Note: the PDK is modified. The flow below ran on IHP SG13G2 with a modified .lib file, in which the cells' delays, pin capacitances and power were randomly rescaled. The results are therefore not those of the original IHP SG13G2. The other PDK files (.lef, .gds, wire RC) are unchanged.

===== src/rtl/nibble_sched_pkg.sv =====
// Shared types and constants for the nibble transmit scheduler.
package nibble_sched_pkg;

  typedef enum logic [2:0] {
    IDLE  = 3'd0,
    ASK   = 3'd1,
    WAIT  = 3'd2,
    LOAD  = 3'd3,
    DRAIN = 3'd4
  } state_t;

  localparam int             CNT_W   = 8;
  localparam logic [CNT_W-1:0] CNT_MAX = 8'd255;

endpackage


===== src/rtl/nibble_tx_scheduler_rr_arbiter.sv =====
// Combinational round-robin pick: lowest index at or after ptr (mod NREQ) with req set.
module rr_arbiter #(
  parameter  int NREQ = 4,
  localparam int IW   = $clog2(NREQ)
) (
  input  logic [NREQ-1:0] req,
  input  logic [IW-1:0]   ptr,
  output logic [IW-1:0]   win_id,
  output logic            any_req
);

  int idx;

  // Scan from the far end back toward ptr so the closest candidate is assigned last.
  always_comb begin
    win_id  = '0;
    any_req = |req;
    idx     = 0;
    for (int k = NREQ - 1; k >= 0; k--) begin
      idx = int'(ptr) + k;
      if (idx >= NREQ) idx = idx - NREQ;
      if (req[idx]) win_id = IW'(idx);
    end
  end

endmodule


===== src/rtl/nibble_tx_scheduler.sv =====
// Round-robin scheduler feeding one nibble serializer from NREQ sources.
// Optional per-source grant counters are enabled with NIBBLE_SCHED_STATS_EN.
module nibble_tx_scheduler
  import nibble_sched_pkg::*;
#(
  parameter  int NREQ   = 4,
  parameter  int SETTLE = 1,
  parameter  int DW     = 4,
  localparam int IW     = $clog2(NREQ)
) (
  input  logic              sclk,
  input  logic              rst,
  input  logic [NREQ-1:0]   req,
  output logic [NREQ-1:0]   ask_for_data,
  input  logic [NREQ*DW-1:0] data_in,
  output logic [DW-1:0]     tx_data,
  output logic              tx_start,
  input  logic              tx_busy,
  output logic [IW-1:0]     grant_id,
  output logic              sched_busy
`ifdef NIBBLE_SCHED_STATS_EN
  ,
  output logic [NREQ*CNT_W-1:0] grant_cnt
`endif
);

  state_t          state, state_nxt;
  logic [3:0]      cnt;
  logic [IW-1:0]   ptr, win_id;
  logic            any_req;

  rr_arbiter #(.NREQ(NREQ)) u_arb (
    .req     (req),
    .ptr     (ptr),
    .win_id  (win_id),
    .any_req (any_req)
  );

  always_ff @(posedge sclk) begin
    if (rst) state <= IDLE;
    else     state <= state_nxt;
  end

  always_comb begin
    state_nxt = state;
    case (state)
      IDLE:    if (any_req)   state_nxt = ASK;
      ASK:                    state_nxt = WAIT;
      WAIT:    if (cnt == '0) state_nxt = LOAD;
      LOAD:    if (tx_busy)   state_nxt = DRAIN;
      DRAIN:   if (!tx_busy)  state_nxt = IDLE;
      default:                state_nxt = IDLE;
    endcase
  end

  // Outputs decode only registered state, so no input reaches an output combinationally.
  always_comb begin
    ask_for_data = '0;
    if (state == ASK) ask_for_data[grant_id] = 1'b1;
    tx_start   = (state == LOAD);
    sched_busy = (state != IDLE);
  end

  always_ff @(posedge sclk) begin
    if (rst) begin
      ptr      <= '0;
      grant_id <= '0;
      tx_data  <= '0;
      cnt      <= '0;
    end else begin
      if (state == IDLE && any_req) begin
        grant_id <= win_id;
        ptr      <= (win_id == IW'(NREQ - 1)) ? '0 : win_id + 1'b1;
      end
      if (state == ASK)
        cnt <= 4'(SETTLE - 1);
      else if (state == WAIT && cnt != '0)
        cnt <= cnt - 1'b1;
      if (state == WAIT && cnt == '0)
        tx_data <= data_in[grant_id*DW +: DW];
    end
  end

`ifdef NIBBLE_SCHED_STATS_EN
  for (genvar i = 0; i < NREQ; i++) begin : g_cnt
    logic [CNT_W-1:0] c;
    always_ff @(posedge sclk) begin
      if (rst)
        c <= '0;
      else if (state == ASK && grant_id == IW'(i) && c != CNT_MAX)
        c <= c + 1'b1;
    end
    assign grant_cnt[i*CNT_W +: CNT_W] = c;
  end
`endif

endmodule


===== config.mk =====
export PLATFORM = ihp-sg13g2
export DESIGN_NAME = nibble_tx_scheduler
export DESIGN_NICKNAME = d
export VERILOG_FILES = /design/src/rtl/nibble_sched_pkg.sv /design/src/rtl/nibble_tx_scheduler_rr_arbiter.sv /design/src/rtl/nibble_tx_scheduler.sv
export SDC_FILE = /design/constraint.sdc
export NUM_CORES = 1
export LEC_CHECK = 0
export ABC_AREA = 0
export BUFFER_PORTS_ARGS = -buffer_cell sg13g2_buf_2
export CORE_AREA = 20 20 83 86
export DETAILED_ROUTE_END_ITERATION = 16
export DIE_AREA = 0 0 103 106
export LIB_FILES = /design/modified/sg13g2_stdcell_typ_1p20V_25C.lib
export PLACE_DENSITY = 0.7
export SETUP_SLACK_MARGIN = 0.3
export SYNTH_ARGS = -nofsm -noshare
export SYNTH_HDL_FRONTEND = slang
export SYNTH_SLANG_ARGS = --single-unit

===== constraint.sdc =====
create_clock -name sclk -period 1.3 [get_ports sclk]
set_input_delay 0 -clock sclk [delete_from_list [all_inputs] [get_ports sclk]]
set_output_delay 0 -clock sclk [all_outputs]
set_load 0.005 [all_outputs]

===== ihp-sg13g2_excerpts/config.mk =====
# From ihp-sg13g2/config.mk (excerpt)
# The design's config.mk overrides what is set with ?=.
export DONT_USE_CELLS += \
sg13g2_lgcp_1 \
sg13g2_sighold \
sg13g2_slgcp_1 \
sg13g2_dfrbp_2
export CORE_MARGIN ?= 17.5
export PLACE_DENSITY ?= 0.65
export MIN_ROUTING_LAYER    ?= Metal2
export MAX_ROUTING_LAYER    ?= Metal5

===== ihp-sg13g2_excerpts/tech.lef =====
# From ihp-sg13g2/lef/sg13g2_tech.lef (excerpt)
LAYER Metal1
  TYPE ROUTING ;
  DIRECTION HORIZONTAL ;
  PITCH 0.42 ;
  WIDTH 0.16 ;
END Metal1
LAYER Metal2
  TYPE ROUTING ;
  DIRECTION VERTICAL ;
  PITCH 0.48 ;
  WIDTH 0.20 ;
END Metal2
LAYER Metal3
  TYPE ROUTING ;
  DIRECTION HORIZONTAL ;
  PITCH 0.42 ;
  WIDTH 0.20 ;
END Metal3
LAYER Metal4
  TYPE ROUTING ;
  DIRECTION VERTICAL ;
  PITCH 0.48 ;
  WIDTH 0.20 ;
END Metal4
LAYER Metal5
  TYPE ROUTING ;
  DIRECTION HORIZONTAL ;
  PITCH 0.42 ;
  WIDTH 0.20 ;
END Metal5
# From ihp-sg13g2/lef/sg13g2_stdcell.lef (excerpt)
SITE CoreSite
  CLASS CORE ;
  SIZE 0.48 BY 3.78 ;
END CoreSite

===== ihp-sg13g2_excerpts/setRC.tcl =====
# From ihp-sg13g2/setRC.tcl (excerpt)
# kohm/um and pF/um, for estimates until the routed wires are extracted.
set_layer_rc -layer Metal2 -resistance 2.53519E-03 -capacitance 1.69121E-04
set_layer_rc -layer Metal3 -resistance 1.54329E-03 -capacitance 1.82832E-04
set_layer_rc -layer Metal4 -resistance 6.31424E-04 -capacitance 1.66454E-04
set_layer_rc -layer Metal5 -resistance 6.84051E-04 -capacitance 8.57431E-05
set_wire_rc -signal -resistance 2.07259E-03 -capacitance 1.73072E-04
set_wire_rc -clock -resistance 2.48603E-03 -capacitance 1.44812E-04

===== ihp-sg13g2_excerpts/modified/cells.lib =====
/* Modified .lib (not the original IHP SG13G2 values) */
/* Excerpt of the modified library that the flow read. It holds, for a selection of cell families,
   the type with the most total area after synthesis of run 1. It also covers part of the worst
   setup path after synthesis of run 1. Delay tables are given for some arcs of that path, cut to
   the rows and columns near its slews and loads. Where several tables fit an arc's edges, the
   slowest sets its delay; tables that set no delay on this path are left out. Further tables are
   examples, with their first few index points only. Everything else is left out. */
/* /design/modified/sg13g2_stdcell_typ_1p20V_25C.lib (modified) */
library (sg13g2_stdcell_typ_1p20V_25C) {
  delay_model : table_lookup;
  capacitive_load_unit (1,pf);
  leakage_power_unit : "1pW";
  time_unit : "1ns";
  voltage_unit : "1V";
  input_threshold_pct_fall : 50;
  input_threshold_pct_rise : 50;
  nom_voltage : 1.2;
  output_threshold_pct_fall : 50;
  output_threshold_pct_rise : 50;
  slew_lower_threshold_pct_fall : 20;
  slew_lower_threshold_pct_rise : 20;
  slew_upper_threshold_pct_fall : 80;
  slew_upper_threshold_pct_rise : 80;
  power_lut_template (POWER_7x7ds1) {
    variable_1 : input_transition_time;
    variable_2 : total_output_net_capacitance;
  }
  lu_table_template (TIMING_DELAY_7x7ds1) {
    variable_1 : input_net_transition;
    variable_2 : total_output_net_capacitance;
  }
  power_lut_template (passive_POWER_7x1ds1) {
    variable_1 : input_transition_time;
  }
  cell (sg13g2_a21oi_1) {
    area : 9.072;
    cell_leakage_power : 124.78;
    pin (Y) {
      direction : "output";
      function : "!((A1*A2)+B1)";
      timing () {
        related_pin : "A2";
        timing_sense : negative_unate;
        timing_type : combinational;
        cell_fall (TIMING_DELAY_7x7ds1) {
          index_1 ("0.0186, 0.0966, 0.174");
          index_2 ("0.001, 0.0234");
          values ( \
            "0.0450382, 0.14239", \
            "0.074701, 0.18085", \
            "0.0941996, 0.214161" \
          );
        }
      }
      internal_power () {
        related_pin : "B1";
        rise_power (POWER_7x7ds1) {
          index_1 ("0.0186, 0.0966, 0.174");
          index_2 ("0.001, 0.0234, 0.039");
          values ( \
            "0.00191816, 0.00230087, 0.00226557", \
            "0.00186732, 0.00208801, 0.00212909", \
            "0.00199903, 0.00202253, 0.00207343" \
          );
        }
      }
    }
    pin (A1) {
      direction : "input";
      capacitance : 0.0020796;
      rise_capacitance : 0.00206028;
      fall_capacitance : 0.00209892;
    }
    pin (A2) {
      direction : "input";
      capacitance : 0.00210415;
      rise_capacitance : 0.00213612;
      fall_capacitance : 0.00207218;
    }
    pin (B1) {
      direction : "input";
      capacitance : 0.00198602;
      rise_capacitance : 0.00203467;
      fall_capacitance : 0.00193738;
    }
  }
  cell (sg13g2_a221oi_1) {
    area : 14.5152;
    pin (Y) {
      direction : "output";
      function : "!((A1*A2)+(B1*B2)+C1)";
      timing () {
        related_pin : "B1";
        timing_sense : negative_unate;
        timing_type : combinational;
        when : "(A1 * !A2 * B2 * !C1)";
        cell_rise (TIMING_DELAY_7x7ds1) {
          index_1 ("0.0186, 0.0966");
          index_2 ("0.001, 0.0234");
          values ( \
            "0.0982987, 0.305119", \
            "0.125768, 0.335729" \
          );
        }
      }
    }
    pin (A1) {
      direction : "input";
      capacitance : 0.00204692;
      rise_capacitance : 0.00202946;
      fall_capacitance : 0.00206438;
    }
    pin (A2) {
      direction : "input";
      capacitance : 0.0020717;
      rise_capacitance : 0.00210502;
      fall_capacitance : 0.00203839;
    }
    pin (B1) {
      direction : "input";
      capacitance : 0.00201793;
      rise_capacitance : 0.00201218;
      fall_capacitance : 0.00202367;
    }
    pin (B2) {
      direction : "input";
      capacitance : 0.00208421;
      rise_capacitance : 0.00212882;
      fall_capacitance : 0.0020396;
    }
    pin (C1) {
      direction : "input";
      capacitance : 0.00197057;
      rise_capacitance : 0.00202403;
      fall_capacitance : 0.00191712;
    }
  }
  cell (sg13g2_and2_1) {
    area : 9.072;
    cell_leakage_power : 229.809;
    pin (X) {
      direction : "output";
      function : "(A*B)";
      timing () {
        related_pin : "A";
        timing_sense : positive_unate;
        timing_type : combinational;
        cell_rise (TIMING_DELAY_7x7ds1) {
          index_1 ("0.0186, 0.0966, 0.174");
          index_2 ("0.001, 0.0234");
          values ( \
            "0.0550269, 0.112118", \
            "0.0817444, 0.139643", \
            "0.0992771, 0.157862" \
          );
        }
      }
    }
    pin (A) {
      direction : "input";
      capacitance : 0.00241543;
      rise_capacitance : 0.00241715;
      fall_capacitance : 0.0024137;
    }
    pin (B) {
      direction : "input";
      capacitance : 0.00240931;
      rise_capacitance : 0.00246002;
      fall_capacitance : 0.0023586;
    }
  }
  cell (sg13g2_buf_1) {
    area : 7.2576;
    cell_leakage_power : 184.229;
    pin (X) {
      direction : "output";
      function : "A";
      timing () {
        related_pin : "A";
        timing_sense : positive_unate;
        timing_type : combinational;
        cell_rise (TIMING_DELAY_7x7ds1) {
          index_1 ("0.0186, 0.0966");
          index_2 ("0.001, 0.0234");
          values ( \
            "0.0392637, 0.0910989", \
            "0.0655497, 0.11789" \
          );
        }
      }
    }
    pin (A) {
      direction : "input";
      capacitance : 0.00210495;
      rise_capacitance : 0.00213224;
      fall_capacitance : 0.00207767;
    }
  }
  cell (sg13g2_dfrbpq_1) {
    area : 48.9888;
    cell_leakage_power : 694.302;
    pin (Q) {
      direction : "output";
      function : "IQ";
      timing () {
        related_pin : "CLK";
        timing_sense : non_unate;
        timing_type : rising_edge;
        cell_rise (TIMING_DELAY_7x7ds1) {
          index_1 ("0.0186, 0.0966");
          index_2 ("0.001, 0.0234");
          values ( \
            "0.132865, 0.188323", \
            "0.164801, 0.220747" \
          );
        }
      }
    }
    pin (CLK) {
      direction : "input";
      capacitance : 0.00224344;
      rise_capacitance : 0.00240517;
      fall_capacitance : 0.00205475;
      internal_power () {
        rise_power (passive_POWER_7x1ds1) {
          index_1 ("0.0186, 0.0966, 0.174");
          values ( \
            "0.0100526, 0.00970106, 0.00972508" \
          );
        }
      }
    }
    pin (D) {
      direction : "input";
      capacitance : 0.00114989;
      rise_capacitance : 0.00114172;
      fall_capacitance : 0.00115807;
    }
    pin (RESET_B) {
      direction : "input";
      capacitance : 0.00412019;
      rise_capacitance : 0.00412824;
      fall_capacitance : 0.00411349;
    }
    ff (IQ,IQN) {
      clear : "RESET_B'";
      clocked_on : "CLK";
      next_state : "D";
    }
  }
  cell (sg13g2_inv_1) {
    area : 5.4432;
    cell_leakage_power : 59.853;
    pin (Y) {
      direction : "output";
      function : "!(A)";
      timing () {
        related_pin : "A";
        timing_sense : negative_unate;
        timing_type : combinational;
        cell_rise (TIMING_DELAY_7x7ds1) {
          index_1 ("0.0186, 0.0966, 0.174");
          index_2 ("0.001, 0.0234");
          values ( \
            "0.0189195, 0.0781051", \
            "0.0366467, 0.117189", \
            "0.0455026, 0.148148" \
          );
        }
      }
    }
    pin (A) {
      direction : "input";
      capacitance : 0.00220794;
      rise_capacitance : 0.00224778;
      fall_capacitance : 0.0021681;
    }
  }
  cell (sg13g2_mux2_1) {
    area : 18.144;
    pin (X) {
      direction : "output";
      function : "(!S*A0)+(S*A1)";
      timing () {
        related_pin : "S";
        timing_sense : negative_unate;
        timing_type : combinational;
        when : "(A0 * !A1)";
        cell_fall (TIMING_DELAY_7x7ds1) {
          index_1 ("0.0186, 0.0966");
          index_2 ("0.001, 0.0234");
          values ( \
            "0.120588, 0.178075", \
            "0.149633, 0.207057" \
          );
        }
      }
    }
    pin (A0) {
      direction : "input";
      capacitance : 0.00186297;
      rise_capacitance : 0.00189142;
      fall_capacitance : 0.00183451;
    }
    pin (A1) {
      direction : "input";
      capacitance : 0.00193269;
      rise_capacitance : 0.00196102;
      fall_capacitance : 0.00190435;
    }
    pin (S) {
      direction : "input";
      capacitance : 0.00338371;
      rise_capacitance : 0.00341472;
      fall_capacitance : 0.0033527;
    }
  }
  cell (sg13g2_mux4_1) {
    area : 38.1024;
    cell_leakage_power : 585.869;
    pin (X) {
      direction : "output";
      function : "(A0*(!S0*!S1))+(A1*(S0*!S1))+(A2*(!S0*S1))+(A3*(S0*S1))";
      internal_power () {
        related_pin : "S1";
        rise_power (POWER_7x7ds1) {
          index_1 ("0.0186, 0.0966, 0.174");
          index_2 ("0.001, 0.0234, 0.039");
          values ( \
            "0.00877503, 0.00912809, 0.00918202", \
            "0.00912125, 0.00954888, 0.00957696", \
            "0.00944215, 0.00976559, 0.00985055" \
          );
        }
      }
    }
    pin (A0) {
      direction : "input";
      capacitance : 0.00186421;
      rise_capacitance : 0.00189334;
      fall_capacitance : 0.00183508;
    }
    pin (A1) {
      direction : "input";
      capacitance : 0.00184903;
      rise_capacitance : 0.00187637;
      fall_capacitance : 0.00182169;
    }
    pin (A2) {
      direction : "input";
      capacitance : 0.0018633;
      rise_capacitance : 0.00189128;
      fall_capacitance : 0.00183533;
    }
    pin (A3) {
      direction : "input";
      capacitance : 0.00190468;
      rise_capacitance : 0.00193187;
      fall_capacitance : 0.00187749;
    }
    pin (S0) {
      direction : "input";
      capacitance : 0.00552668;
      rise_capacitance : 0.00658654;
      fall_capacitance : 0.00446682;
    }
    pin (S1) {
      direction : "input";
      capacitance : 0.00336209;
      rise_capacitance : 0.00339911;
      fall_capacitance : 0.00332508;
    }
  }
  cell (sg13g2_nand2b_1) {
    area : 9.072;
    cell_leakage_power : 156.914;
    pin (Y) {
      direction : "output";
      function : "!(!A_N*B)";
      timing () {
        related_pin : "A_N";
        timing_sense : positive_unate;
        timing_type : combinational;
        cell_rise (TIMING_DELAY_7x7ds1) {
          index_1 ("0.0186, 0.0966, 0.174");
          index_2 ("0.001, 0.0234, 0.039");
          values ( \
            "0.041151, 0.0928748, 0.127256", \
            "0.0674985, 0.119673, 0.154202", \
            "0.0841153, 0.136767, 0.171242" \
          );
        }
      }
    }
    pin (A_N) {
      direction : "input";
      capacitance : 0.00177132;
      rise_capacitance : 0.00179496;
      fall_capacitance : 0.00174769;
    }
    pin (B) {
      direction : "input";
      capacitance : 0.00239004;
      rise_capacitance : 0.00248353;
      fall_capacitance : 0.00229656;
    }
  }
  cell (sg13g2_nor2_1) {
    area : 7.2576;
    cell_leakage_power : 73.8019;
    pin (Y) {
      direction : "output";
      function : "!(A+B)";
      timing () {
        related_pin : "A";
        timing_sense : negative_unate;
        timing_type : combinational;
        cell_rise (TIMING_DELAY_7x7ds1) {
          index_1 ("0.0186, 0.0966");
          index_2 ("0.001, 0.0234, 0.039");
          values ( \
            "0.0398505, 0.164271, 0.249561", \
            "0.0623301, 0.193838, 0.279415" \
          );
        }
      }
    }
    pin (A) {
      direction : "input";
      capacitance : 0.0026758;
      rise_capacitance : 0.00265072;
      fall_capacitance : 0.00270088;
    }
    pin (B) {
      direction : "input";
      capacitance : 0.00256877;
      rise_capacitance : 0.00263364;
      fall_capacitance : 0.0025039;
    }
  }
  cell (sg13g2_o21ai_1) {
    area : 9.072;
    cell_leakage_power : 105.111;
    pin (Y) {
      direction : "output";
      function : "!((A1+A2)*B1)";
      timing () {
        related_pin : "A1";
        timing_sense : negative_unate;
        timing_type : combinational;
        cell_rise (TIMING_DELAY_7x7ds1) {
          index_1 ("0.0186, 0.0966");
          index_2 ("0.001, 0.0234");
          values ( \
            "0.0614942, 0.205737", \
            "0.0877204, 0.235549" \
          );
        }
      }
    }
    pin (A1) {
      direction : "input";
      capacitance : 0.00236009;
      rise_capacitance : 0.00242493;
      fall_capacitance : 0.00229524;
    }
    pin (A2) {
      direction : "input";
      capacitance : 0.00233842;
      rise_capacitance : 0.00246928;
      fall_capacitance : 0.00220756;
    }
    pin (B1) {
      direction : "input";
      capacitance : 0.00224674;
      rise_capacitance : 0.00230973;
      fall_capacitance : 0.00218375;
    }
  }
  cell (sg13g2_or4_1) {
    area : 14.5152;
    cell_leakage_power : 134.038;
    pin (X) {
      direction : "output";
      function : "(A+B+C+D)";
      timing () {
        related_pin : "A";
        timing_sense : positive_unate;
        timing_type : combinational;
        cell_rise (TIMING_DELAY_7x7ds1) {
          index_1 ("0.0186, 0.0966");
          index_2 ("0.001, 0.0234");
          values ( \
            "0.043232, 0.0878022", \
            "0.0708032, 0.115276" \
          );
        }
      }
    }
    pin (A) {
      direction : "input";
      capacitance : 0.00245846;
      rise_capacitance : 0.00247097;
      fall_capacitance : 0.00244595;
    }
    pin (B) {
      direction : "input";
      capacitance : 0.00237229;
      rise_capacitance : 0.00240564;
      fall_capacitance : 0.00233896;
    }
    pin (C) {
      direction : "input";
      capacitance : 0.00234117;
      rise_capacitance : 0.0023896;
      fall_capacitance : 0.00229275;
    }
    pin (D) {
      direction : "input";
      capacitance : 0.00226318;
      rise_capacitance : 0.00236224;
      fall_capacitance : 0.00216411;
    }
  }
  cell (sg13g2_tiehi) {
    area : 7.2576;
    cell_leakage_power : 74.9053;
    pin (L_HI) {
      direction : "output";
      function : "1";
    }
  }
  cell (sg13g2_xnor2_1) {
    area : 14.5152;
    cell_leakage_power : 247.354;
    pin (Y) {
      direction : "output";
      function : "!(A^B)";
      timing () {
        related_pin : "B";
        timing_sense : positive_unate;
        timing_type : combinational;
        when : "A";
        cell_rise (TIMING_DELAY_7x7ds1) {
          index_1 ("0.0186, 0.0966, 0.174");
          index_2 ("0.001, 0.0234, 0.039");
          values ( \
            "0.0728369, 0.144339, 0.190143", \
            "0.107354, 0.180468, 0.226699", \
            "0.130197, 0.204267, 0.250719" \
          );
        }
      }
    }
    pin (A) {
      direction : "input";
      capacitance : 0.00387904;
      rise_capacitance : 0.00390194;
      fall_capacitance : 0.00385613;
    }
    pin (B) {
      direction : "input";
      capacitance : 0.00351093;
      rise_capacitance : 0.00352563;
      fall_capacitance : 0.00349624;
    }
  }
}

# results with the modified .lib
Word-level counts from Yosys, hierarchy flattened --
Index checks and enable logic that the tools add are counted.
Word-level totals: bits in registers 15, latch bits 0, memory bits (writable) 0, bits in read-only memories 0, input port bits 23, logic and storage cells 74, memories kept 0
Cells by class: $add $sub $neg 9, multiply operators 0, divide/modulo/power cells 0, order comparisons 10, eq/ne operators 9, shifts and indexed selects 1, muxes and demuxes 29, bitwise gates (word level) 0, reduce and logical (&&, ||, !) cells 11
Operators by type and width (number):
- $lt 32x4->1 const B | 4
- $mux 32 | 4
- $ge 32x4->1 const B | 3
- $sub 32x4->32 const B | 3
- $shiftx 16x5->4 | 1
- $pmux 3 s5 | 1
- $mux 3 | 4
- $mux 2 | 5
- $mux 1 | 9
- $bmux 1 s2 | 4
- $add 2x2->3 const B | 2
- $eq 3x2->1 const B | 2
- $logic_and 1x1->1 | 4
- $logic_not 4->1 | 1
- $mux 4 | 1
- $ne 2x1->1 const B | 2
- $ne 2x2->1 const B | 2
- $reduce_and 4->1 | 1
- $reduce_bool 4->1 | 1
- $reduce_or 4->1 | 1
- $sub 2x3->4 const B | 1
- $sub 4x1->4 const B | 1
- $add 2x1->3 const B | 1
- $eq 3x1->1 const B | 1
- 10 further kinds | 10

Longest topological paths before layout --
Gate-level depths: netlist of run 1.
depth in word-level cells 12, depth in mapped cells 6, gate-level depth less buffers 5

Hierarchy --
A second synthesis of run 1 with hierarchy kept.
Second synthesis, totals: cells, all modules 106, area, all modules 1752.7 um^2
Modules (own cells, without submodules):
- nibble_tx_scheduler | times used 1, cells an instance 92, area an instance 1616.6 um^2, seq. area each 734.8 um^2
- rr_arbiter | times used 1, cells an instance 14, area an instance 136.1 um^2, seq. area each 0.0 um^2

Worst setup path before layout of run 1 --
No wires, ideal clock.
path kind register to register, start reg ptr[1], end reg ptr[1], library setup time 113 ps, data arrival time 662 ps, data required time 1187 ps, path slack 525 ps, stages on the path, launching flop included 5, buffers on the path 0, path through dfrbpq_1 > mux2_1 > a221oi_1 > xnor2_1 > a21oi_1
Between the ends: word-level cells in the longest chain between the ends 12
Ends and longest elaborated chain:
- from (decl) | line nibble_tx_scheduler.sv:29 | logic [IW-1:0] ptr, win_id;
- from (signal assigned) | line nibble_tx_scheduler.sv:73 | ptr <= (win_id == IW'(NREQ - 1)) ? '0 : win_id + 1'b1;
- $add 2x2->3 | line nibble_tx_scheduler_rr_arbiter.sv:20 | idx = int'(ptr) + k;
- $sub 32x4->32 or $ge 32x4->1 (tied branches) | line nibble_tx_scheduler_rr_arbiter.sv:21 | if (idx >= NREQ) idx = idx - NREQ;
- $mux 32 | line nibble_tx_scheduler_rr_arbiter.sv:21
- $bmux 1 s2 | line nibble_tx_scheduler_rr_arbiter.sv:22 | if (req[idx]) win_id = IW'(idx);
- $mux 1 (not written as such) (2 in a row) | line nibble_tx_scheduler_rr_arbiter.sv:22
- $mux 2 (3 in a row) | line nibble_tx_scheduler_rr_arbiter.sv:22
- $mux 2 (*) | line nibble_tx_scheduler_rr_arbiter.sv:22
- $add 2x1->2 or $eq 2x2->1 (tied branches) | line nibble_tx_scheduler.sv:73
- $mux 2 (*) | line nibble_tx_scheduler.sv:73
Mark *: on every way between the ends. The rest lies on a longest branch, timed or not. The select of a mux whose other input is x is not followed. A chain may end at the register's enable or synchronous reset.

Worst setup path in the final report of run 1 --
Ends and elaborated chain as after synthesis.

Cells and area after synthesis of run 1, for the excerpt's cell types --
Instances and area:
- dfrbpq_1 | number 15, area of all instances 734.8 um^2
- a21oi_1 | number 18, area of all instances 163.3 um^2
- mux4_1 | number 4, area of all instances 152.4 um^2
- nor2_1 | number 14, area of all instances 101.6 um^2
- nand2b_1 | number 8, area of all instances 72.6 um^2
- o21ai_1 | number 6, area of all instances 54.4 um^2
- inv_1 | number 7, area of all instances 38.1 um^2
- and2_1 | number 4, area of all instances 36.3 um^2
- mux2_1 | number 2, area of all instances 36.3 um^2
- buf_1 | number 3, area of all instances 21.8 um^2
- a221oi_1 | number 1, area of all instances 14.5 um^2
- or4_1 | number 1, area of all instances 14.5 um^2
- xnor2_1 | number 1, area of all instances 14.5 um^2
- tiehi | number 1, area of all instances 7.3 um^2
- other types (11) | number 25, area of all instances 246.7 um^2
- total | number 110, area of all instances 1709.1 um^2

Slew, load and delay along the worst setup path after synthesis of run 1 --
No wires, ideal clock.
Start of the path: path kind register to register, launch clock arrival 0.0000 ns
Arcs:
- dfrbpq_1 | arc CLK->Q, transitions rise->rise, slew at the input 0.0000 ns, fanout 6, load 0.0142 pF, cell delay 0.1577 ns
- mux2_1 | arc S->X, transitions rise->fall, slew at the input 0.0575 ns, fanout 1, load 0.0020 pF, cell delay 0.1377 ns
- a221oi_1 | arc B1->Y, transitions fall->rise, slew at the input 0.0279 ns, fanout 3, load 0.0078 pF, cell delay 0.1644 ns
- xnor2_1 | arc B->Y, transitions rise->rise, slew at the input 0.1707 ns, fanout 1, load 0.0021 pF, cell delay 0.1330 ns
- a21oi_1 | arc A2->Y, transitions rise->fall, slew at the input 0.0795 ns, fanout 1, load 0.0012 pF, cell delay 0.0689 ns
At the end point: data arrival time 0.6618 ns, data required time 1.1871 ns, path slack 0.5253 ns

# results with the modified .lib
==> reports/metrics.cfg, run 1 <==
[synthesis]
synth.cell_area_um2 = 1709
synth-seq-cells = 15
synthCells = 110
synth.distinct_cells = 25
seq_area_frac_synth_pct = 42.99
yosysWarnings = 1
postSynthAreaPerCell_um2 = 15.54

[route]
routed_wl_mm = 3.456
dr.pass1.iters = 4
dr.first_iter.drc_count = 68
vias = 848
antenna_left = 0
via_per_inst = 5.139
drc = 0
wl_per_cell_um = 20.95

[setup_path]
cp_top_family = compound AO/OA/AOI/OAI gates
cp.required_ns = 1.32
cp_max_fo = 6
worstPathCellList = mux2_1 -> a221oi_1 -> xnor2_1 -> a21oi_1
reg2reg_to = ptr[1]$_SDFFE_PP0P_
crit_type = register to register
ff2ff_path_depth = 4
critPathBufInv = 0
r2r_setup_slack_ns = 0.40
critical_path_arrival_ns = 0.93
cp-end-kind = register
cpMaxStageDelayCell = a221oi_1
crit_path_start_kind = register
r2r-start = ptr[1]$_SDFFE_PP0P_
cp_slowest_stage_delay_ns = 0.21

[final_layout]
fin_nets = 189
multi_input_area_um2 = 883.6
mostFrequentLayoutCells = buf_2, a21oi_1, dfrbpq_1, tiehi, nor2_1
seqCellArea_um2 = 734.8
area_growth_pct = 28.13
n_antenna_cell = 0
drive_gt1_share_pct = 25.45
fillCellCount = 212
final_common_cell = buf_2
utilization_pct = 58.03

[global_routing]
track_usage_pct = 4.672
grt_pass1_wl_mm = 5.335
grt_max_degree = 9
antenna_found_initial = 0
grt_remaining_overflow = 0
grt_pass1_vias = 863

[power]
pwr-share-clk_pct = 18.4
swShare_pct = 19.16
p_comb_share_pct = 19.9
power.switching_mw = 0.1957
intPower_mw = 0.8254
p_seq_share_pct = 61.7
p_leak_nw = 141.9
vdd_drop_max_v = 0.003238
p_per_area_nw_per_um2 = 466.3

[job]
drv_cap = 0

[sta]
setup_violations = 0
fin_ws_ns = 0.3969
worst_pin_slew_ns = 0.2498
maxSlewViolCount = 0
period_share_pct = 69.47
fin_skew_ns = 0.008706
drv_fanout = 0
rsz0062_at_grt = no
hold_viol = 0
hold_slack_ns = 0.1580
fmax_mhz = 1107
min_period_ns = 0.9031
slew_headroom_pct = 90.04
tns_ns = 0

[clock_tree]
clock_sinks = 15
cts_buffers = 5
cts_resized = 0
cts_buffer_depth = 2
cts_tree = built
cts-root-buf = buf_2
ctsHoldBuffers = 2
post_cts.repair.setup_buffers = 0
insertion_delay_ns = 0.14
path_clk_slew_ns = 0.04
htree_levels = 2

[floorplan]
rows = 16
die_w_um = 103
die-area_um2 = 10920
ios = 35
die_height_um = 106
core_um2 = 3774
start_util_pct = 45.29
taps = 0

[min_path]
holdPathEnd = grant_id[0]$_SDFFE_PP0P_
min-delay-start = req[1]
min_path_type = primary input to register
holdPathStages = 5

[placed_design]
gp_congestion = 0.4939
place.port_buffers = 34
dp_slack_ns = 0.3978
dp.final_hpwl_mm = 2.858

[outcome]
outcome = complete, no violations

==> area by class of cell <==
cell class	instances	share of cell area (%)
clock buffer	6	2.486
inverter	7	1.740
multi-input combinational	82	40.35
sequential	15	33.55
tie	15	4.971
timing repair buffer	40	16.90
==> worst register-to-register path, stage by stage (launching register included) <==
cell	delay (ns)
dfrbpq_1	0.20
mux2_1	0.15
a221oi_1	0.21
xnor2_1	0.15
a21oi_1	0.09
==> worst max-delay path by stage <==
stage	start	end	depth (start not counted)
after floorplan	ptr[1]$_SDFFE_PP0P_	ptr[1]$_SDFFE_PP0P_	4
after global placement	ptr[1]$_SDFFE_PP0P_	ptr[1]$_SDFFE_PP0P_	4
after detailed placement	ptr[1]$_SDFFE_PP0P_	ptr[1]$_SDFFE_PP0P_	4
after CTS	ptr[1]$_SDFFE_PP0P_	ptr[1]$_SDFFE_PP0P_	4
after global routing	ptr[1]$_SDFFE_PP0P_	ptr[1]$_SDFFE_PP0P_	4
final	ptr[1]$_SDFFE_PP0P_	ptr[1]$_SDFFE_PP0P_	4
==> logic make-up (layout without fill, tap and decap cells) <==
kind of cell	count (synthesis)	after routing	share of synthesized area [%]
simple gates	49	49	25.58
compound gates	26	26	14.22
flops	15	15	42.99
buf+inv	12	53	4.883
mux	6	6	11.04
other cells	1	15	0.4246
xor+xnor	1	1	0.8493
==> through the flow <==
step	total power, mW	instances	instance area, µm²
floorplan	0.7664	124	1811
finish	1.021	165	2190
global placement	0.8316	157	2103
CTS	1.034	165	2190
global route	1.075	165	2190
detailed placement	0.8374	157	2103
==> power by group through the flow <==
| stage | Combinational, mW | Sequential [mW] | Clock [mW] |
|---|---|---|---|
| 3_3_place_gp | 0.197 | 0.635 | 0 |
| 6_report | 0.203 | 0.630 | 0.188 |
| 2_1_floorplan | 0.142 | 0.625 | 0 |
| 3_5_place_dp | 0.200 | 0.637 | 0 |
| 4_1_cts | 0.204 | 0.631 | 0.199 |
| 5_1_grt | 0.224 | 0.634 | 0.217 |
==> cell usage after synthesis <==
library cell	count	share of area [%]
a22oi_1	1	0.63
nor2b_1	4	2.1
nor4_2	1	1.3
and2_1	4	2.1
buf_4	1	0.85
nand2_1	6	2.5
xnor2_1	1	0.85
buf_2	1	0.53
mux2_1	2	2.1
tiehi	1	0.42
buf_1	3	1.3
nor2_1	14	5.9
nor3_1	6	3.2
or4_1	1	0.85
nor2b_2	1	0.74
a21oi_1	18	9.6
mux4_1	4	8.9
dfrbpq_1	15	43
a221oi_1	1	0.85
nand3_1	1	0.53
nand2b_1	8	4.2
nor4_1	2	1.3
or3_1	1	0.74
o21ai_1	6	3.2
inv_1	7	2.2
==> flip-flops by register name, summed over array words and instances, names as in the netlist <==
register  cells
grant_id      2
state         3
cnt           4
ptr           2
tx_data       4
==> layer usage <==
layer	wire [µm]	track usage (%)	up-vias
Metal3	1230	6.550	2
Metal2	2202	13.15	355
Metal1	-	-	491
Metal5	0	0	-
Metal4	23	0	0
(Power assumes the default switching activity.)
==> inputs of run 2 (changes only) <==
ABC_AREA = 1   (was 0)
CORE_AREA = unset   (was 20 20 83 86)
CORE_MARGIN = 20   (was unset)
CORE_UTILIZATION = 54   (was unset)
DIE_AREA = unset   (was 0 0 103 106)
PLACE_DENSITY = 0.81   (was 0.7)
clock period = 0.9 ns   (was 1.3 ns; I/O delays follow)
# results with the modified .lib
==> reports/metrics.cfg, run 2 <==
[synthesis]
synthTopCellsByCount = nand2_1, nand2_2, inv_1, nand3_1, dfrbpq_1  ; was a21oi_1, dfrbpq_1, nor2_1, nand2b_1, inv_1
yosys.area.top_type = dfrbpq_1  ; unchanged
yosysWarnings = 1  ; unchanged
ys.flop_type = dfrbpq_1  ; unchanged
postSynthAreaPerCell_um2 = 12.33  ; was 15.54 µm²
synth_top_area_share_pct = 34.65  ; was 42.99%
synth.cell_area_um2 = 2121  ; was 1709 µm²
yosysMostFrequentCell = nand2_1  ; was a21oi_1
seq_area_frac_synth_pct = 34.65  ; was 42.99%
synthCells = 172  ; was 110
synthTopCellsByArea = dfrbpq_1, nand2_2, nand2_1, nand3_1, inv_1  ; was dfrbpq_1, a21oi_1, mux4_1, nor2_1, nand2b_1
synth.distinct_cells = 23  ; was 25
synth-seq-cells = 15  ; unchanged

[floorplan]
core_um2 = 3538  ; was 3774 µm²
taps = 0  ; unchanged
rows = 15  ; was 16
ios = 35  ; unchanged
die_height_um = 102.7  ; was 106 µm
die-area_um2 = 10540  ; was 10920 µm²
die_w_um = 102.7  ; was 103 µm
start_util_pct = 59.95  ; was 45.29%

[final_layout]
area_growth_pct = 39.09  ; was 28.13%
drive_gt1_share_pct = 48.64  ; was 25.45%
mostFrequentLayoutCells = buf_2, nand2_2, buf_1, nand2_1, inv_1  ; was buf_2, a21oi_1, dfrbpq_1, tiehi, nor2_1
fin_nets = 279  ; was 189
n_antenna_cell = 0  ; unchanged
final_common_cell = buf_2  ; unchanged
reg.largest.list = cnt x4, tx_data x4, state x3  ; unchanged

[placed_design]
place.port_buffers = 34  ; unchanged
dp.final_hpwl_mm = 3.726  ; was 2.858 mm
gp_congestion = 0.6191  ; was 0.4939
dp_slack_ns = 0.1455  ; was 0.3978 ns

[route]
dr.first_iter.drc_count = 111  ; was 68
via_per_inst = 5.366  ; was 5.139
wl_per_cell_um = 20.54  ; was 20.95 µm
antenna_left = 0  ; unchanged
drc = 0  ; unchanged
routed_wl_mm = 5.279  ; was 3.456 mm
vias = 1379  ; was 848
dr.pass1.iters = 4  ; unchanged

[global_routing]
antenna_found_initial = 0  ; unchanged
grt_pass1_vias = 1289  ; was 863
grt_pass1_wl_mm = 7.747  ; was 5.335 mm
grt_remaining_overflow = 0  ; unchanged
track_usage_pct = 6.555  ; was 4.672%
grt_max_degree = 9  ; unchanged

[outcome]
outcome = complete, no violations  ; unchanged

[sta]
maxSlewViolCount = 0  ; unchanged
drv_fanout = 0  ; unchanged
fin_skew_ns = 0.009380  ; was 0.008706 ns
setup_violations = 0  ; unchanged
slew_headroom_pct = 94.49  ; was 90.04%
rsz0062_at_grt = yes  ; was no
hold_viol = 0  ; unchanged
worst_pin_slew_ns = 0.1383  ; was 0.2498 ns
hold_slack_ns = 0.06978  ; was 0.1580 ns
tns_ns = 0  ; unchanged
fmax_mhz = 1255  ; was 1107 MHz
period_share_pct = 88.53  ; was 69.47%
fin_ws_ns = 0.1032  ; was 0.3969 ns
min_period_ns = 0.7968  ; was 0.9031 ns

[setup_path]
cpMaxStageDelayCell = dfrbpq_2  ; was a221oi_1
crit_path_start_kind = register  ; unchanged
cp_top_family = buffers and inverters  ; was compound AO/OA/AOI/OAI gates
cp-end-kind = register  ; unchanged
cp_max_fo = 6  ; unchanged
cp_slowest_stage_delay_ns = 0.20  ; was 0.21 ns
crit_type = register to register  ; unchanged
r2r_setup_slack_ns = 0.10  ; was 0.40 ns
worstPathCellList = inv_8 -> buf_1 -> buf_1 -> buf_1 -> buf_2 -> buf_2 -> nand2_2 -> nand2_2 -> nand3_1 -> nand3_1 -> nand2_2 -> inv_2  ; was mux2_1 -> a221oi_1 -> xnor2_1 -> a21oi_1
critPathBufInv = 7  ; was 0
critical_path_arrival_ns = 0.84  ; was 0.93 ns
cp.required_ns = 0.95  ; was 1.32 ns

[clock_tree]
cts_tree = built  ; unchanged
htree_levels = 2  ; unchanged
path_clk_slew_ns = 0.04  ; about the same
insertion_delay_ns = 0.14  ; about the same
cts-root-buf = buf_2  ; unchanged
clock_sinks = 15  ; unchanged
cts_buffer_depth = 2  ; unchanged
ctsHoldBuffers = 0  ; was 2
cts_buffers = 5  ; unchanged

[min_path]
min_path_type = primary input to register  ; unchanged

[power]
p_leak_nw = 77.38  ; was 141.9 nW
vdd_drop_max_v = 0.01016  ; was 0.003238 V
p_per_area_nw_per_um2 = 907.7  ; was 466.3 nW/µm²

[job]
drv_cap = 0  ; unchanged

run 2: timing repair:
item / CTS / global route
gates resized for setup: 15 / 22
setup buffers: 14 / 14
endpoints found under the hold margin: 0 / 0
gates cloned: 0 / 0
setup endpoints to repair: 18 / 19
pin swaps: 7 / 15
run 2: worst register-to-register path, stage by stage (launching register included):
cell,delay (ns)
dfrbpq_2,0.20
inv_8,0.04
buf_1,0.05
buf_1,0.05
buf_1,0.05
buf_2,0.05
buf_2,0.06
nand2_2,0.02
nand2_2,0.04
nand3_1,0.04
nand3_1,0.07
nand2_2,0.03
inv_2,0.02
run 2: worst paths after layout:
| kind | startpoint | to | cells after the start |
|---|---|---|---|
| hold reg to reg | cnt[2]$_SDFFE_PP0P_ | cnt[2]$_SDFFE_PP0P_ | 2 |
| hold / removal | data_in[9] | tx_data[1]$_SDFFE_PP0P_ | 3 |
| setup / recovery | ptr[0]$_SDFFE_PP0P_ | ptr[1]$_SDFFE_PP0P_ | 12 |
| setup reg to reg | ptr[0]$_SDFFE_PP0P_ | ptr[1]$_SDFFE_PP0P_ | 12 |
run 2: cell families after synthesis:
group | share of synthesized area [%]
AOI/OAI and AO/OA | 11.03
buffers and inverters | 11.89
DFF | 34.65
other | 0.3422
and+or+nand+nor | 42.09
run 2: cell type report:
| type | instances | area (µm²) |
|---|---|---|
| clock buffers | 8 | 68.95 |
| fillers | 148 | 587.9 |
| inverters | 35 | 257.6 |
| multi-input cells | 120 | 1201 |
| flip-flops and latches | 15 | 747.5 |
| tie cells | 15 | 108.9 |
| repair buffers | 64 | 566.1 |
run 2: metrics by stage:
step                      utilization, %  cells  power (mW)  instance area (µm²)
after global placement             71.74    221       2.049                 2538
final                              83.38    257       2.678                 2950
after floorplan                        -    186       1.823                 2239
after CTS                          77.74    243       2.533                 2751
after global routing               83.38    257       2.845                 2950
after detailed placement           71.74    221       2.109                 2538
run 2: per-layer routing:
metal | global-route usage (%) | wire, µm | vias to the layer above
Metal1 | - | - | 701
Metal2 | 17.60 | 2742 | 601
Metal3 | 9.670 | 2141 | 71
Metal4 | 0 | 365 | 6
Metal5 | 0 | 30 | -
run 2: power by group:
part           switching [mW]  internal, mW  total (mW)
clock network           0.152         0.159       0.311
registers              0.0958         0.970        1.07
logic                   0.674         0.627        1.30
total                   0.922          1.76        2.68
==> inputs of run 3 (changes only) <==
CORE_AREA = 20 20 83 86   (was unset)
CORE_MARGIN = unset   (was 20)
CORE_UTILIZATION = unset   (was 54)
DIE_AREA = 0 0 103 106   (was unset)
PLACE_DENSITY = 0.83   (was 0.81)
clock period = 0.95 ns   (was 0.9 ns; I/O delays follow)
# results with the modified .lib
==> reports/metrics.cfg, run 3 (synthesis gave the netlist of run 2 again) <==
[route]
dr.pass1.iters = 4  ; unchanged
metal4_length_um = 147  ; was 365 µm
routed_wl_mm = 4.805  ; was 5.279 mm
dr.first_iter.drc_count = 43  ; was 111
wl_per_cell_um = 18.99  ; was 20.54 µm
drc = 0  ; unchanged
vias = 1303  ; was 1379
wl_metal3_mm = 2.348  ; was 2.141 mm
via_per_inst = 5.150  ; was 5.366
drt-metal2-wl_mm = 2.309  ; was 2.742 mm
antenna_left = 0  ; unchanged

[clock_tree]
ctsHoldBuffers = 0  ; unchanged
insertion_delay_ns = 0.14  ; about the same
clock_sinks = 15  ; unchanged
cts_buffer_depth = 2  ; unchanged
cts_tree = built  ; unchanged
cts_buffers = 5  ; unchanged
path_clk_slew_ns = 0.04  ; about the same
cts-root-buf = buf_2  ; unchanged
htree_levels = 2  ; unchanged

[sta]
fin_skew_ns = 0.006912  ; was 0.009380 ns
drv_fanout = 0  ; unchanged
fmax_mhz = 1277  ; was 1255 MHz
hold_viol = 0  ; unchanged
min_period_ns = 0.7831  ; was 0.7968 ns
period_share_pct = 82.43  ; was 88.53%
slew_headroom_pct = 93.78  ; was 94.49%
setup_violations = 0  ; unchanged
worst_pin_slew_ns = 0.1559  ; was 0.1383 ns
maxSlewViolCount = 0  ; unchanged
hold_slack_ns = 0.05345  ; was 0.06978 ns
tns_ns = 0  ; unchanged
rsz0062_at_grt = yes  ; unchanged

[setup_path]
cp-end-kind = register  ; unchanged
cp_max_fo = 7  ; was 6
critical_path_arrival_ns = 0.82  ; was 0.84 ns
crit_type = register to register  ; unchanged
cp.required_ns = 0.99  ; was 0.95 ns
crit_path_start_kind = register  ; unchanged

[power]
vdd_drop_max_v = 0.01180  ; was 0.01016 V
finalPower_mw = 2.445  ; was 2.678 mW
p_leak_nw = 95.39  ; was 77.38 nW
p_per_area_nw_per_um2 = 841.7  ; was 907.7 nW/µm²

[floorplan]
die-area_um2 = 10920  ; was 10540 µm²
start_util_pct = 56.20  ; was 59.95%
die_w_um = 103  ; was 102.7 µm
taps = 0  ; unchanged
rows = 16  ; was 15
ios = 35  ; unchanged
die_height_um = 106  ; was 102.7 µm
core_um2 = 3774  ; was 3538 µm²

[final_layout]
fillCellCount = 179  ; was 148
utilization_pct = 76.97  ; was 83.38%
area_growth_pct = 36.95  ; was 39.09%
final_cells = 253  ; was 257
reg.largest.list = cnt x4, tx_data x4, state x3  ; unchanged
n_antenna_cell = 0  ; unchanged
fin_nets = 276  ; was 279
drive_gt1_share_pct = 49.01  ; was 48.64%
mostFrequentLayoutCells = nand2_2, buf_2, nand2_1, buf_1, inv_1  ; was buf_2, nand2_2, buf_1, nand2_1, inv_1

[outcome]
outcome = complete, no violations  ; unchanged

[global_routing]
grt_pass1_vias = 1338  ; was 1289
antenna_found_initial = 0  ; unchanged
track_usage_pct = 6.531  ; was 6.555%
grt_pass1_wl_mm = 7.869  ; was 7.747 mm
grt_remaining_overflow = 0  ; unchanged
grt_max_degree = 9  ; unchanged

[placed_design]
placed_cells = 220  ; was 221
gp_congestion = 0.6006  ; was 0.6191
place.port_buffers = 34  ; unchanged
dp.final_hpwl_mm = 3.642  ; was 3.726 mm

[job]
drv_cap = 0  ; unchanged

[min_path]
min_path_type = primary input to register  ; unchanged

[run 3: cell types whose count changed in the layout (fill, tap and decap cells not counted)]
cell,before,now
buf_1,26,22
inv_4,4,2
inv_1,18,19
nor2b_1,2,3
dfrbpq_1,8,9
buf_8,2,1
nand2_2,42,44
nand2_1,24,22
dfrbpq_2,7,6
inv_2,11,12
nor2b_2,1,0
buf_4,0,1
[run 3: layout make-up]
cell class	instances	area, µm²	share of cell area [%]
Timing Repair Buffer	61	535.2	18.43
Inverter	35	248.6	8.557
Tie cell	15	108.9	3.748
Multi-Input combinational cell	120	1205	41.47
Sequential cell	15	745.7	25.67
Clock buffer	7	61.69	2.124
[run 3: metrics by stage]
step	cell area [µm²]	worst slack, ns
finish	2905	0.1669
detailed placement	2522	0.1840
global placement	2522	0.2129
CTS	2765	0.1742
global route	2905	0.09924
floorplan	2228	0.2738
[run 3: where the power goes]
| group | switching [mW] | total (mW) | internal (mW) |
|---|---|---|---|
| clock | 0.131 | 0.269 | 0.138 |
| combinational | 0.607 | 1.18 | 0.571 |
| sequential | 0.0809 | 0.998 | 0.917 |
| total | 0.819 | 2.44 | 1.63 |
[run 3: final timing paths]
path	endpoint	startpoint	slack [ns]	depth (start not counted)
worst min-delay path	tx_data[1]$_SDFFE_PP0P_	rst	0.05	4
worst min register to register	cnt[2]$_SDFFE_PP0P_	cnt[3]$_SDFFE_PP0P_	0.24	2
worst max register to register	ptr[1]$_SDFFE_PP0P_	ptr[0]$_SDFFE_PP0P_	0.17	14
worst max-delay path	ptr[1]$_SDFFE_PP0P_	ptr[0]$_SDFFE_PP0P_	0.17	14
[run 3: repair_timing]
action                                  in CTS  in global routing
setup buffers                               17                  9
endpoints found under the hold margin        0                  0
endpoints found under the setup margin      18                 19
pin swaps                                   11                 15
gates resized for setup                     15                 17
[run 3: layer usage]
metal	GRT usage (%)	vias up	share of wire (%)
Metal4	0	0	3.1
Metal5	0	-	0
Metal3	10.73	39	49
Metal2	16.18	573	48
Metal1	-	691	-
[run 3: worst max-delay path, stage by stage, from the launching register on]
cell	delay (ns)
dfrbpq_2	0.20
inv_8	0.04
nand2_2	0.04
nand2_2	0.03
nand2_2	0.03
nand2_2	0.03
inv_2	0.02
nand2_2	0.04
nand2_2	0.03
nand2_2	0.03
nand2_2	0.03
nand3_1	0.06
nand3_1	0.04
nand2_2	0.03
inv_2	0.02
